===== config.mk =====
export PLATFORM = ihp-sg13g2
export DESIGN_NAME = sqrt_iter_unit
export DESIGN_NICKNAME = d
export VERILOG_FILES = /design/src/rtl/sqrt_iter_unit.sv
export SDC_FILE = /design/constraint.sdc
export NUM_CORES = 1
export LEC_CHECK = 0
export BUFFER_PORTS_ARGS = -buffer_cell sg13g2_buf_2
export CORE_ASPECT_RATIO = 0.8
export CORE_MARGIN = 25
export CORE_UTILIZATION = 48
export DETAILED_ROUTE_END_ITERATION = 7
export PLACE_DENSITY = 0.75
export REMOVE_ABC_BUFFERS = 1
export SLEW_MARGIN = 20
export SYNTH_ARGS = -nofsm -noshare
export SYNTH_HDL_FRONTEND = slang
export SYNTH_SLANG_ARGS = --single-unit
export TNS_END_PERCENT = 20

===== constraint.sdc =====
create_clock -name clk -period 3.5 [get_ports clk]
set_input_delay 0.175 -clock clk [delete_from_list [all_inputs] [get_ports clk]]
set_output_delay 0.175 -clock clk [all_outputs]
set_load 0.01 [all_outputs]

===== src/rtl/sqrt_iter_unit.sv =====
// sqrt_iter_unit
//   Sequential square root for the AWGN Box-Muller datapath. It takes
//   e = -2ln(u0) as unsigned Q7.25 and returns f = floor(sqrt(e)) as
//   unsigned Q4.16. The restoring digit-by-digit method produces one
//   result bit per clock, and both sides use valid/ready handshakes.
//
//   Optional build macro: SQRT_SAT_EN
//     When defined, an all-ones operand (the log unit's infinity code)
//     skips the computation. The result is all ones with out_sat=1.
//     When undefined, out_sat is tied to 0 and all-ones computes normally.
//
//   Ports
//     clk        clock; all state changes on the rising edge
//     rst        synchronous, active-high reset
//     in_valid   in_data is valid
//     in_ready   unit is idle and can accept an operand
//     in_data    e, Q7.25 (IN_W bits)
//     out_valid  out_data / out_sat are valid
//     out_ready  consumer accepts the result
//     out_data   floor(sqrt(in_data << (2*OUT_W-IN_W-1))), Q4.16
//     out_sat    result was saturated (SQRT_SAT_EN only)
module sqrt_iter_unit #(
    parameter int unsigned IN_W  = 32,
    parameter int unsigned OUT_W = 20
) (
    input  logic             clk,
    input  logic             rst,
    input  logic             in_valid,
    output logic             in_ready,
    input  logic [IN_W-1:0]  in_data,
    output logic             out_valid,
    input  logic             out_ready,
    output logic [OUT_W-1:0] out_data,
    output logic             out_sat
);

    localparam int unsigned RW    = 2 * OUT_W;   // radicand width
    localparam int unsigned RMW   = OUT_W + 2;   // remainder width
    localparam int unsigned CW    = (OUT_W > 1) ? $clog2(OUT_W) : 1;
    localparam int          SHIFT = int'(RW) - int'(IN_W) - 1;

    generate
        if (RW < IN_W + 1) begin : g_bad_cfg
            $error("sqrt_iter_unit: 2*OUT_W must be >= IN_W+1");
        end
    endgenerate

    typedef enum logic [1:0] {
        ST_IDLE,
        ST_CALC,
        ST_DONE
    } state_t;

    state_t state, state_nx;

    logic [RW-1:0]    rad;
    logic [RMW-1:0]   rem;
    logic [OUT_W-1:0] root;
    logic [CW-1:0]    cnt;

    logic [RW-1:0]    rad_init;
    logic [RMW+1:0]   rem_sh;
    logic [RMW+1:0]   trial;
    logic [RMW-1:0]   rem_nx;
    logic [OUT_W-1:0] root_nx;
    logic             accept;
    logic             last_step;

    // The MSB of R is zero, and the operand occupies the next IN_W bits.
    assign rad_init  = RW'(in_data) << SHIFT;
    assign accept    = in_valid && (state == ST_IDLE);
    assign last_step = (cnt == '0);

`ifdef SQRT_SAT_EN
    logic in_is_inf;
    logic sat_q;
    assign in_is_inf = &in_data;
    assign out_sat   = sat_q;
`else
    assign out_sat   = 1'b0;
`endif

    // FSM: next-state and handshake outputs
    always_comb begin
        state_nx  = state;
        in_ready  = 1'b0;
        out_valid = 1'b0;
        case (state)
            ST_IDLE: begin
                in_ready = 1'b1;
                if (in_valid) begin
`ifdef SQRT_SAT_EN
                    state_nx = in_is_inf ? ST_DONE : ST_CALC;
`else
                    state_nx = ST_CALC;
`endif
                end
            end
            ST_CALC: begin
                if (last_step) begin
                    state_nx = ST_DONE;
                end
            end
            ST_DONE: begin
                out_valid = 1'b1;
                if (out_ready) begin
                    state_nx = ST_IDLE;
                end
            end
            default: state_nx = ST_IDLE;
        endcase
    end

    always_ff @(posedge clk) begin
        if (rst) begin
            state <= ST_IDLE;
        end else begin
            state <= state_nx;
        end
    end

    // One restoring step. The next radicand pair is always the top two bits
    // of rad because rad shifts left by two each step. This replaces
    // indexing R[2*cnt+1:2*cnt]. The shifted remainder is kept two bits
    // wider for the compare. The true remainder always fits in RMW bits,
    // so narrowing it back loses nothing.
    always_comb begin
        rem_sh = {rem, rad[RW-1 -: 2]};
        trial  = {2'b00, root, 2'b01};
        if (rem_sh >= trial) begin
            rem_nx  = RMW'(rem_sh - trial);
            root_nx = {root[OUT_W-2:0], 1'b1};
        end else begin
            rem_nx  = RMW'(rem_sh);
            root_nx = {root[OUT_W-2:0], 1'b0};
        end
    end

    always_ff @(posedge clk) begin
        if (rst) begin
            rad      <= '0;
            rem      <= '0;
            root     <= '0;
            cnt      <= '0;
            out_data <= '0;
`ifdef SQRT_SAT_EN
            sat_q    <= 1'b0;
`endif
        end else begin
            case (state)
                ST_IDLE: begin
                    if (accept) begin
                        rad  <= rad_init;
                        rem  <= '0;
                        root <= '0;
                        cnt  <= CW'(OUT_W - 1);
`ifdef SQRT_SAT_EN
                        sat_q <= in_is_inf;
                        if (in_is_inf) begin
                            out_data <= '1;
                        end
`endif
                    end
                end
                ST_CALC: begin
                    rad  <= rad << 2;
                    rem  <= rem_nx;
                    root <= root_nx;
                    if (last_step) begin
                        out_data <= root_nx;
                    end else begin
                        cnt <= cnt - 1'b1;
                    end
                end
                default: ;
            endcase
        end
    end

endmodule


* Yosys cells after proc, flatten, opt, wreduce, memory -nomap -nowiden *
Index checks and enable logic that the tools add are counted.

word-level totals
  register bits after elaboration = 109
  bits of input ports = 36
  output and inout bits = 23
  logic and storage cells = 41

cells by class
  $add $sub $neg = 2
  $lt $le $gt $ge = 1
  equal/unequal tests = 7
  muxes and demuxes = 17
  reduce and logical (&&, ||, !) cells = 8

operators with widths
  kind                                                                number
  40-bit one-hot mux with 2 select lines                              1
  22-bit two-way mux                                                  2
  22-bit one-hot mux with 2 select lines                              1
  40-bit two-way mux                                                  1
  20-bit one-hot mux with 2 select lines                              1
  24-bit by 22-bit greater-or-equal comparator with 1-bit output      1
  22-bit subtractor                                                   1
  20-bit two-way mux                                                  1
  5-bit two-way mux                                                   2
  2-bit != test, second input constant                                5
  5-bit one-hot mux with 2 select lines                               1
  2-bit two-way mux                                                   3
  2-bit one-hot mux with 3 select lines                               1
  3-bit AND reduction                                                 2
  5-bit logical NOT                                                   1
  5-bit by 1-bit subtractor with 5-bit output, second input constant  1
  2-bit AND reduction                                                 2
  1-bit two-way mux                                                   3
  2-bit by 1-bit == test with 1-bit output, second input constant     1
  2-bit == test, second input constant                                1
  2-bit logical NOT                                                   1
  2-bit nonzero test                                                  1
  1-bit logical AND                                                   1

* Depth between registers and ports, before layout *
Gate-level depths: netlist of the first run.

  word-level depth = 4
  mapped depth = 14
  gate-level depth less buffers = 11

* Least setup slack after synthesis of the first run *
No wires, ideal clock.

  path kind = register -> register
  start point = register rad[38]
  end point = register rem[21]
  library setup time = 0.127 ns
  arrival = 1.604 ns
  data required time = 3.373 ns
  setup slack = 1.770 ns
  cell stages (with the launch flop) = 13
  path buffers = 1
  period minus slack after synthesis = 1.730 ns
  cell sequence = dfrbpq_1 > buf_8 > o21ai_1 > a221oi_1 > or4_1 > and2_1 > a21o_1 > a221oi_1 > or3_2 > o21ai_1 > xnor2_1 > mux2_1 > o21ai_1

on the way
  word-level cells in the longest chain between the ends = 3
  elaborated cells on any way between the ends = 4
  classes of those cells = add/sub (1); order compare (1); mux (2)

RTL lines
  element                                                                                                     line      source
  start, declared                                                                                             56        logic [RW-1:0] rad;
  start signal, assigned                                                                                      153       rad <= rad_init;
  start signal, assigned                                                                                      166       rad <= rad << 2;
  22-bit subtractor / 24-bit by 22-bit greater-or-equal comparator with 1-bit output (equally long branches)  131, 130
  22-bit two-way mux *                                                                                        130       if (rem_sh >= trial) begin
  22-bit one-hot mux with 2 select lines *                                                                    150       case (state)
  end signal, assigned                                                                                        167       rem <= rem_nx;
  end, declared                                                                                               57        logic [RMW-1:0] rem;

Mark *: on every way between the ends. The rest lies on a longest branch, timed or not.
A chain may end at the register's enable or synchronous reset.

* Worst setup path after layout of the first run *
  start point = register rad[38]
  end point = register rem[16]

The elaborated chain is that of the path after synthesis.

==> results.json, run 1 <==
{
  "timing.max_slew.rel_slack_pct": 80.6,
  "warnings_from_yosys": 1,
  "synth_simple_gate_area_share_pct": 25.8,
  "clkTransAtPathRegs_ps": 30,
  "core_area_sq_um": 22500,
  "detailed_router_s_first_iteration_violation_count": 284,
  "floorplan.die_area_sq_um": 41300,
  "antenna_violating_nets_post_route": 0,
  "synth_area_per_cell_sq_um": 15.0,
  "route.detailed.wl_per_inst_um": 21.9,
  "drt-pass1-iter-count": 4,
  "clock_sink_count": 102,
  "worst_setup_path_startpoint": "rad[38]",
  "worstSetupEndpoint": "rem[16]",
  "post-dp-hpwl_um": 15500,
  "final.setup.tns_ps": 0,
  "status": "finished, violations left",
  "root_buffer": "sg13g2_buf_8",
  "reg2reg_to": "rem[16]",
  "worst-r2r-cell-count": 12,
  "detailroute.wirelength.metal4_um": 579,
  "floorplan.rows": 35,
  "vias": 5258,
  "grt_pass1_wl_um": 33500,
  "routed_wl_um": 20100,
  "metal3_wirelength_um": 9300,
  "worst_skew_pair.late_latency_ps": 300,
  "cts_buffer_depth": 2,
  "reg2reg_setup_slack_ps": 1290,
  "violations": "max-fanout violations",
  "synthToLayoutAreaGrowth_pct": 13.4,
  "netlist_instances": 751,
  "regToRegStartpoint": "rad[38]",
  "antenna_cells_inserted": 0,
  "synth_compound_area_share_pct": 15.3,
  "grt_remaining_overflow": 0,
  "cts_hold_buf": 0,
  "hold_path_class": "primary input to flop",
  "synthDominantAreaCellType": "sg13g2_dfrbpq_1",
  "cts_tree": "built",
  "yosys.area_share.xor_xnor_pct": 5.03,
  "worst-endpoint-required_ps": 3650,
  "post_place_setup_slack_ps": 1320,
  "maximum_number_of_pins_on_one_net_before_global_route_repair": 17,
  "total_power_mw": 4.36,
  "layout.cells.non_filler": 917,
  "critical_path.startpoint_type": "flop",
  "total_leakage_power_nw": 665,
  "die_h_um": 187,
  "critPathMaxFanout": 8,
  "maxClockFrequency_mhz": 453,
  "io-pin-count": 59,
  "place_inst": 890,
  "worst_ep_arrival_time_ps": 2360,
  "synth_top_cells_by_area": "sg13g2_dfrbpq_1 44%, sg13g2_nand2_1 8.7%, sg13g2_a21oi_1 8.4%, sg13g2_nor2_1 4.9%, sg13g2_xnor2_1 4.3%",
  "finalCritPeriodShare_pct": 63.1,
  "synthesis.area_sq_um": 11200,
  "yosysSeqAreaShare_pct": 44.4,
  "die-width_um": 221,
  "vias_per_cell": 5.73,
  "cts.htree.levels": 4,
  "numPortBuffers": 57,
  "route.detailed.drc": 0,
  "critical_path_class": "flop to flop",
  "yosysUniqueCellTypes": 41,
  "fanout_violations": 1,
  "post_cts_resized": 0,
  "hold-worst-slack_ps": 57.9,
  "number_of_tapcells": 0,
  "globalplace.congestion": 0.492,
  "number_of_global_route_vias_before_repair": 5497,
  "floorplan.initialDensity_pct": 49.9,
  "numCtsBuffers": 17,
  "setup_repair_after_global_routing_missed_its_margin": "no",
  "postCtsSetupRepairBufs": 0,
  "grt_antenna_before_repair": 0,
  "drv.max_cap_violation_count": 0,
  "final_nets": 945,
  "synth_seq_cells": 102,
  "globalRouteTotalUtil_pct": 6.85,
  "synth.area.mux_share_pct": 0.161,
  "finalWorstSetupSlack_ps": 1290,
  "main_combinational_cell_family_by_area_after_synthesis": "simple AND/OR/NAND/NOR gates",
  "power_density_nw_per_um2": 342,
  "final_setup_vio_count": 0,
  "slew_viol_final": 0,
  "ir_worst_vdd_mv": 3.96,
  "tightestPinTransition_ps": 487,
  "wirelength_metal2_um": 10200,
  "synth.top_cell.area_share_pct": 44.4,
  "timing.critical_path.to_type": "flop",
  "final.min_clock_period_ps": 2210,
  "timing.final.hold_violations": 0,
  "highest-signal-layer": "Metal4",
  "post_route_cells_drive_above_1_share_pct": 10.4,
  "timing.clock.skew_ps": 13.0
}
## metal layers
metal   global-route usage, %  vias to the layer above
Metal1                      -                     2819
Metal5                      0                        -
Metal4                 0.0545                        0
Metal3                   11.2                       94
Metal2                   16.7                     2345
## synth_stat cells (all sizes together)
master,instances
or3,1
tielo,1
a21o,6
nand3,19
xor2,6
or4,2
tiehi,1
nor2,77
a22oi,29
or2,5
nand3b,5
xnor2,33
a21oi,105
nand4,13
nor3,33
dlygate4sd2,1
inv,13
and4,2
and2,3
nand2,135
dfrbpq,102
a221oi,4
buf,73
nand2b,20
o21ai,35
nor2b,21
nor4,4
mux2,1
and3,1
## stage by stage
step	util (%)	area, sq um
after floorplan	-	11000
after global placement	53.0	11900
after detailed placement	53.0	11900
after CTS	56.6	12800
after global routing	56.6	12800
final	56.6	12800
## where the power goes
group	internal (mW)	total [mW]	switching [mW]
registers	1.73	1.80	0.0723
clock network	0.693	1.04	0.348
logic	0.650	1.52	0.867
total	3.07	4.36	1.29
## worst min path at each step
stage | from | end | slack [ps] | cells past startpoint
global route | in_data[0] | rad[7] | 20 | 3
global placement | rem[21] | rem[21] | 280 | 2
finish | in_data[0] | rad[7] | 60 | 3
floorplan | rst | cnt[1] | 230 | 1
detailed placement | rem[21] | rem[21] | 290 | 2
CTS | in_data[0] | rad[7] | 30 | 3
## registers in the layout (all words and copies together), names as in the netlist
signal and cells:
out_data 20, rem 22, cnt 5, state 2
root 20, rad 33
## layout by cell type, fill, tap and decap left out, types with 2 or more instances in the layout
| master | n |
|---|---|
| sg13g2_a21o_1 | 6 |
| sg13g2_a21oi_1 | 104 |
| sg13g2_a221oi_1 | 4 |
| sg13g2_a22oi_1 | 29 |
| sg13g2_and2_1 | 3 |
| sg13g2_buf_1 | 55 |
| sg13g2_buf_16 | 16 |
| sg13g2_buf_2 | 57 |
| sg13g2_dfrbpq_1 | 102 |
| sg13g2_inv_1 | 22 |
| sg13g2_nand2_1 | 135 |
| sg13g2_nand2b_1 | 18 |
| sg13g2_nand2b_2 | 2 |
| sg13g2_nand3_1 | 19 |
| sg13g2_nand3b_1 | 5 |
| sg13g2_nand4_1 | 13 |
| sg13g2_nor2_1 | 76 |
| sg13g2_nor2b_1 | 21 |
| sg13g2_nor3_1 | 21 |
| sg13g2_nor3_2 | 12 |
| sg13g2_nor4_1 | 3 |
| sg13g2_o21ai_1 | 35 |
| sg13g2_or2_1 | 4 |
| sg13g2_or4_1 | 2 |
| sg13g2_tiehi | 102 |
| sg13g2_xnor2_1 | 33 |
| sg13g2_xor2_1 | 6 |
## area by class of cell
cell class	instances	area, sq um
clock buffers	17	749
clock inverters	10	54.4
fillers	1286	9790
inverters	13	72.6
multi-input cells	560	5210
flip-flops and latches	102	5000
tie cells	103	748
repair buffers	112	916
## worst max-delay path, stage by stage, from the launching register on
cell and delay, ps:
sg13g2_dfrbpq_1 230, sg13g2_o21ai_1 160, sg13g2_a221oi_1 120, sg13g2_or4_1 250
sg13g2_and2_1 80, sg13g2_a21o_1 130, sg13g2_a221oi_1 210, sg13g2_nor3_2 110
sg13g2_a21oi_2 150, sg13g2_buf_1 240, sg13g2_or2_2 170, sg13g2_or4_1 90
sg13g2_nand4_1 120
## logic make-up after synthesis
logic type | after synthesis
multiplexers | 1
buffers and inverters | 87
XOR/XNOR | 39
other | 2
flip-flops | 102
AND/OR/NAND/NOR | 341
AO/OA/AOI/OAI | 179
(Power assumes the default switching activity.)
==> run 2: changes to the inputs <==
- PLACE_DENSITY: 0.75 -> 0.77
- clock period: 3.5 -> 1.8 ns (I/O delays scaled with it)
==> run 2 against run 1 <==
Net effect:
- the run ends with max-fanout violations, negative setup slack unresolved
- core utilization rose by 3.5 points
- clock skew rose by 8.3 ps
- flip-flop and latch count did not move
- setup slack got worse by 1400 ps
- critical path type unchanged
- first-iteration DRC count fell by 2.1%
- die area did not move
==> results.json, run 2 (synthesis results as in run 1) <==
{
  "core_area_sq_um": 22500,
  "total_leakage_power_nw": 628,
  "vias_per_cell": 5.44,
  "reg_with_most_ffs": "rad",
  "detailroute.wirelength.metal4_um": 266,
  "ir_worst_vdd_mv": 11.2,
  "drv.max_cap_violation_count": 0,
  "io-pin-count": 59,
  "wirelength_metal2_um": 11200,
  "route.detailed.drc": 0,
  "hold_path_class": "primary input to flop",
  "cts.htree.levels": 4,
  "largest_register_ffs": 33,
  "number_of_global_route_vias_before_repair": 5737,
  "cts_buffer_depth": 2,
  "largestRegisters": "rad (33), rem (22)",
  "maximum_number_of_pins_on_one_net_before_global_route_repair": 17,
  "worst_ep_arrival_time_ps": 2080,
  "slew_viol_final": 0,
  "p_int_mw": 6.56,
  "hold-worst-slack_ps": 40.6,
  "root_buffer": "sg13g2_buf_8",
  "die-width_um": 221,
  "worst_skew_pair.late_latency_ps": 310,
  "power.clock.fraction_pct": 22.0,
  "timing.critical_path.to_type": "flop",
  "critical_path_class": "flop to flop",
  "antenna_cells_inserted": 0,
  "critPathMaxFanout": 6,
  "finalWorstSetupSlack_ps": -95.8,
  "number_of_tapcells": 0,
  "worst-endpoint-required_ps": 1980,
  "timing.max_slew.rel_slack_pct": 83.5,
  "vias": 5436,
  "grt_pass1_wl_um": 34800,
  "layout.cells.non_filler": 1000,
  "tightestPinTransition_ps": 415,
  "floorplan.initialDensity_pct": 49.9,
  "numPortBuffers": 57,
  "critical_path.startpoint_type": "flop",
  "antenna_violating_nets_post_route": 0,
  "clock_sink_count": 102,
  "detailed_router_s_first_iteration_violation_count": 278,
  "floorplan.rows": 35,
  "power_density_nw_per_um2": 683,
  "clkTransAtPathRegs_ps": 30,
  "route.detailed.wl_per_inst_um": 21.1,
  "cts_tree": "built",
  "floorplan.die_area_sq_um": 41300,
  "final.min_clock_period_ps": 1900,
  "numCtsBuffers": 17,
  "place_inst": 952,
  "final_common_cell": "sg13g2_nand2_1",
  "post-dp-hpwl_um": 16600,
  "status": "finished, violations left",
  "post_route_cells_drive_above_1_share_pct": 12.3,
  "violations": "max-fanout violations, negative setup slack",
  "fanout_violations": 1,
  "metal3_wirelength_um": 9680,
  "grt_remaining_overflow": 0,
  "layout_common_cells": "135 x sg13g2_nand2_1, 122 x sg13g2_buf_1, 103 x sg13g2_a21oi_1, 102 x sg13g2_tiehi, 94 x sg13g2_dfrbpq_1",
  "grt_antenna_before_repair": 0,
  "switchingPower_mw": 2.69,
  "die_h_um": 187,
  "globalRouteTotalUtil_pct": 7.13,
  "final_setup_vio_count": 20,
  "fill_cells": 1240,
  "power.share.sequential_pct": 37.5,
  "drt-pass1-iter-count": 4,
  "final_nets": 1028,
  "timing.clock.skew_ps": 21.3,
  "routed_wl_um": 21100,
  "globalplace.congestion": 0.488,
  "timing.final.hold_violations": 0,
  "synthToLayoutAreaGrowth_pct": 20.5,
  "total_power_mw": 9.25,
  "sw_frac_of_total_pct": 29.1,
  "finalCritPeriodShare_pct": 105,
  "maxClockFrequency_mhz": 527,
  "reg2reg_setup_slack_ps": -100,
  "setup_repair_after_global_routing_missed_its_margin": "yes",
  "share_comb_of_total_power_pct": 40.5
}
## run 2: cell type report
| type | count | area [sq um] | share of cell area [%] |
|---|---|---|---|
| Multi-Input combinational cell | 560 | 5260 | 38.8 |
| Sequential cell | 102 | 5010 | 37.0 |
| Timing Repair Buffer | 195 | 1660 | 12.2 |
| Clock buffer | 17 | 749 | 5.53 |
| Tie cell | 103 | 748 | 5.52 |
| Inverter | 13 | 72.6 | 0.536 |
| Clock inverter | 10 | 54.4 | 0.402 |
## run 2: layer usage
| layer | global-route usage [%] | part of all wire (%) |
|---|---|---|
| Metal4 | 0.0654 | 1.3 |
| Metal2 | 17.1 | 53 |
| Metal5 | 0 | 0 |
| Metal3 | 11.9 | 46 |
## run 2: worst max-delay path, stage by stage (launching register included)
cell	delay (ps)
sg13g2_dfrbpq_2	190
sg13g2_o21ai_1	130
sg13g2_a221oi_1	110
sg13g2_or4_1	230
sg13g2_and2_1	90
sg13g2_a21o_1	130
sg13g2_a221oi_1	200
sg13g2_nor3_2	100
sg13g2_a21oi_2	90
sg13g2_buf_8	110
sg13g2_buf_16	70
sg13g2_nor2_2	60
sg13g2_buf_1	100
sg13g2_xnor2_1	90
sg13g2_o21ai_1	80
## run 2: what timing repair did
item,CTS,global route
endpoints found under the setup margin,22,24
gates resized for setup,9,9
gates cloned,0,0
setup buffers,12,5
pin swaps,22,15
endpoints found under the hold margin,7,0
hold buffers,4,0
## run 2: power by group through the flow
stage               clock network (mW)  logic (mW)  registers, mW
floorplan                            0        2.28           3.48
global placement                     0        3.15           3.49
detailed placement                   0        3.25           3.50
CTS                               2.07        3.60           3.47
global route                      2.17        4.15           3.49
finish                            2.03        3.75           3.47
## run 2: worst paths after layout
kind / start / endpoint / cells after the start
worst max-delay path: rad[39] / rem[0] / 14
worst max register to register: rad[39] / rem[0] / 14
worst min-delay path: in_valid / cnt[4] / 3
worst min register to register: out_data[4] / out_data[4] / 2
## run 2: per-stage QoR
stage / worst slack, ps / setup TNS, ps / instance area [sq um] / util (%)
global route: -238 / -4020 / 13500 / 60.1
finish: -95.8 / -691 / 13500 / 60.1
detailed placement: -133 / -1430 / 12500 / 55.2
CTS: -32.7 / -266 / 13500 / 59.8
floorplan: -838 / -31400 / 11000 / -
global placement: -38.5 / -339 / 12500 / 55.2
==> run 3: changes to the inputs <==
- CORE_UTILIZATION: 48 -> 40
- PLACE_DENSITY: 0.77 -> 0.67
- clock period: 1.8 -> 1.6 ns (I/O delays scaled with it)
==> run 3 against run 2 <==
Net effect:
- the run still ends with max-fanout violations, negative setup slack unresolved
- non-clock buffer count rose by 41
- routed wire length grew 6.9%
- flip-flop and latch count unchanged
==> results.json, run 3 (synthesis results as in run 1) <==
{
  "violations": "max-fanout violations, negative setup slack",
  "crit_path_cell_trace": "nor2b_1 -> buf_1 -> nor4_2 -> buf_1 -> nand2_1 -> nand3_1 -> a21o_2 -> nand4_1 -> nand4_1 -> buf_1 -> o21ai_1 -> xor2_1 -> nand4_1 -> nand3b_1",
  "reg2reg_to": "rem[15]",
  "root_buffer": "sg13g2_buf_8",
  "worst_setup_path_startpoint": "root[5]",
  "vias_per_cell": 5.34,
  "sw_frac_of_total_pct": 29.0,
  "power.share.sequential_pct": 35.9,
  "regToRegStartpoint": "root[5]",
  "slew_viol_final": 0,
  "layout.core_utilization_pct": 50.8,
  "fanout_violations": 1,
  "largestRegisters": "rad (33), rem (22)",
  "synthToLayoutAreaGrowth_pct": 24.2,
  "grt_pass1_wl_um": 36000,
  "share_comb_of_total_power_pct": 42.9,
  "worst-endpoint-required_ps": 1770,
  "clkTransAtPathRegs_ps": 30,
  "die-width_um": 237,
  "worstSetupEndpoint": "rem[15]",
  "finalWorstSetupSlack_ps": -246,
  "final_nets": 1069,
  "worst-r2r-cell-count": 14,
  "wirelength_metal2_um": 11500,
  "core_area_sq_um": 27500,
  "stdcell_area_sq_um": 14000,
  "final_setup_vio_count": 24,
  "worst_ep_arrival_time_ps": 2020,
  "power_density_nw_per_um2": 775,
  "timing.clock.skew_ps": 5.44,
  "cts.htree.levels": 4,
  "finalCritPeriodShare_pct": 115,
  "floorplan.initialDensity_pct": 40.9,
  "post_place_setup_slack_ps": -281,
  "die_h_um": 200,
  "hold-worst-slack_ps": 38.7,
  "reg2reg_setup_slack_ps": -250,
  "final.min_clock_period_ps": 1850,
  "critical_path.max_stage_delay_ps": 190,
  "numPortBuffers": 57,
  "vias": 5564,
  "grt_antenna_before_repair": 0,
  "critical_path_class": "flop to flop",
  "numCtsBuffers": 17,
  "number_of_global_route_vias_before_repair": 5803,
  "critPathMaxFanout": 5,
  "reg_with_most_ffs": "rad",
  "post-dp-hpwl_um": 17900,
  "timing.final.hold_violations": 0,
  "layout_common_cells": "151 x sg13g2_buf_1, 135 x sg13g2_nand2_1, 102 x sg13g2_tiehi, 101 x sg13g2_a21oi_1, 98 x sg13g2_dfrbpq_1",
  "ir_worst_vdd_mv": 16.9,
  "floorplan.die_area_sq_um": 47500,
  "power.clock.fraction_pct": 21.2,
  "p_int_mw": 7.69,
  "antenna_violating_nets_post_route": 0,
  "clock_sink_count": 102,
  "grt_remaining_overflow": 0,
  "detailroute.wirelength.metal4_um": 387,
  "layout.cells.non_filler": 1041,
  "cts_tree": "built",
  "total_leakage_power_nw": 909,
  "drt-pass1-iter-count": 4,
  "globalRouteTotalUtil_pct": 6.48,
  "globalplace.congestion": 0.471,
  "drv.max_cap_violation_count": 0,
  "largest_register_ffs": 33,
  "routed_wl_um": 22600,
  "place_inst": 996,
  "io-pin-count": 59,
  "worst_skew_pair.late_latency_ps": 300,
  "setup_repair_after_global_routing_missed_its_margin": "yes",
  "metal3_wirelength_um": 10700,
  "floorplan.rows": 39,
  "postPlaceCellArea_sq_um": 12900,
  "route.detailed.drc": 0,
  "fill_cells": 1655,
  "tightestPinTransition_ps": 433,
  "number_of_tapcells": 0,
  "maximum_number_of_pins_on_one_net_before_global_route_repair": 17,
  "status": "finished, violations left",
  "final_common_cell": "sg13g2_buf_1",
  "antenna_cells_inserted": 0,
  "timing.critical_path.to_type": "flop",
  "worstHoldStart": "in_data[13]",
  "switchingPower_mw": 3.14,
  "maxClockFrequency_mhz": 542,
  "cpMaxStageDelayCell": "sg13g2_a21o_2",
  "critical_path.startpoint_type": "flop",
  "detailed_router_s_first_iteration_violation_count": 307,
  "timing.max_slew.rel_slack_pct": 82.7,
  "post_route_cells_drive_above_1_share_pct": 13.3,
  "hold_path_class": "primary input to flop",
  "cts_buffer_depth": 2,
  "route.detailed.wl_per_inst_um": 21.7
}
## run 3: what timing repair did
action	CTS	global route
resized for setup	11	11
setup buffers	9	6
hold buffers	4	0
hold endpoints to repair	4	0
pin swaps	21	15
endpoints found under the setup margin	24	25
## run 3: through the flow
step	TNS (ps)	total power, mW
after floorplan	-49900	6.48
after global placement	-4230	7.95
after detailed placement	-5480	8.04
after CTS	-5410	10.7
after global routing	-8790	11.4
final	-4840	10.8
## run 3: worst min path at each step
stage                         end  slack [ps]  cells after the start
after floorplan            cnt[1]         130                      1
after global placement     rad[8]         260                      3
after global routing       rad[9]          20                      5
after detailed placement   rad[8]         270                      3
after CTS                 rad[15]          10                      5
final                     rad[20]          40                      5
## run 3: per-layer routing
metal   up-vias  share of wire [%]  GRT usage (%)
Metal3       76                 47           11.4
Metal1     3071                  -              -
Metal4        0                1.7         0.0464
Metal2     2417                 51           14.8
Metal5        -                  0              0
## run 3: final cells by class
class	instances	area, sq um	share of cell area [%]
tie cells	103	748	5.35
multi-input cells	560	5290	37.9
flip-flops and latches	102	5000	35.8
clock buffers	17	749	5.36
clock inverters	10	54.4	0.390
repair buffers	236	2050	14.7
inverters	13	72.6	0.519
## run 3: power by group through the flow
stage | Sequential, mW | Combinational (mW) | Clock (mW)
2_1_floorplan | 3.92 | 2.56 | 0
3_3_place_gp | 3.91 | 4.04 | 0
3_5_place_dp | 3.92 | 4.12 | 0
4_1_cts | 3.88 | 4.44 | 2.35
5_1_grt | 3.91 | 5.06 | 2.45
6_report | 3.89 | 4.64 | 2.30
## run 3: worst max-delay path, delay by kind of cell (launching register included)
family          cells  cell delay (ps)
compound gates      2              240
xor+xnor            1              150
buf+inv             3              310
flops               1              180
simple gates        8              850
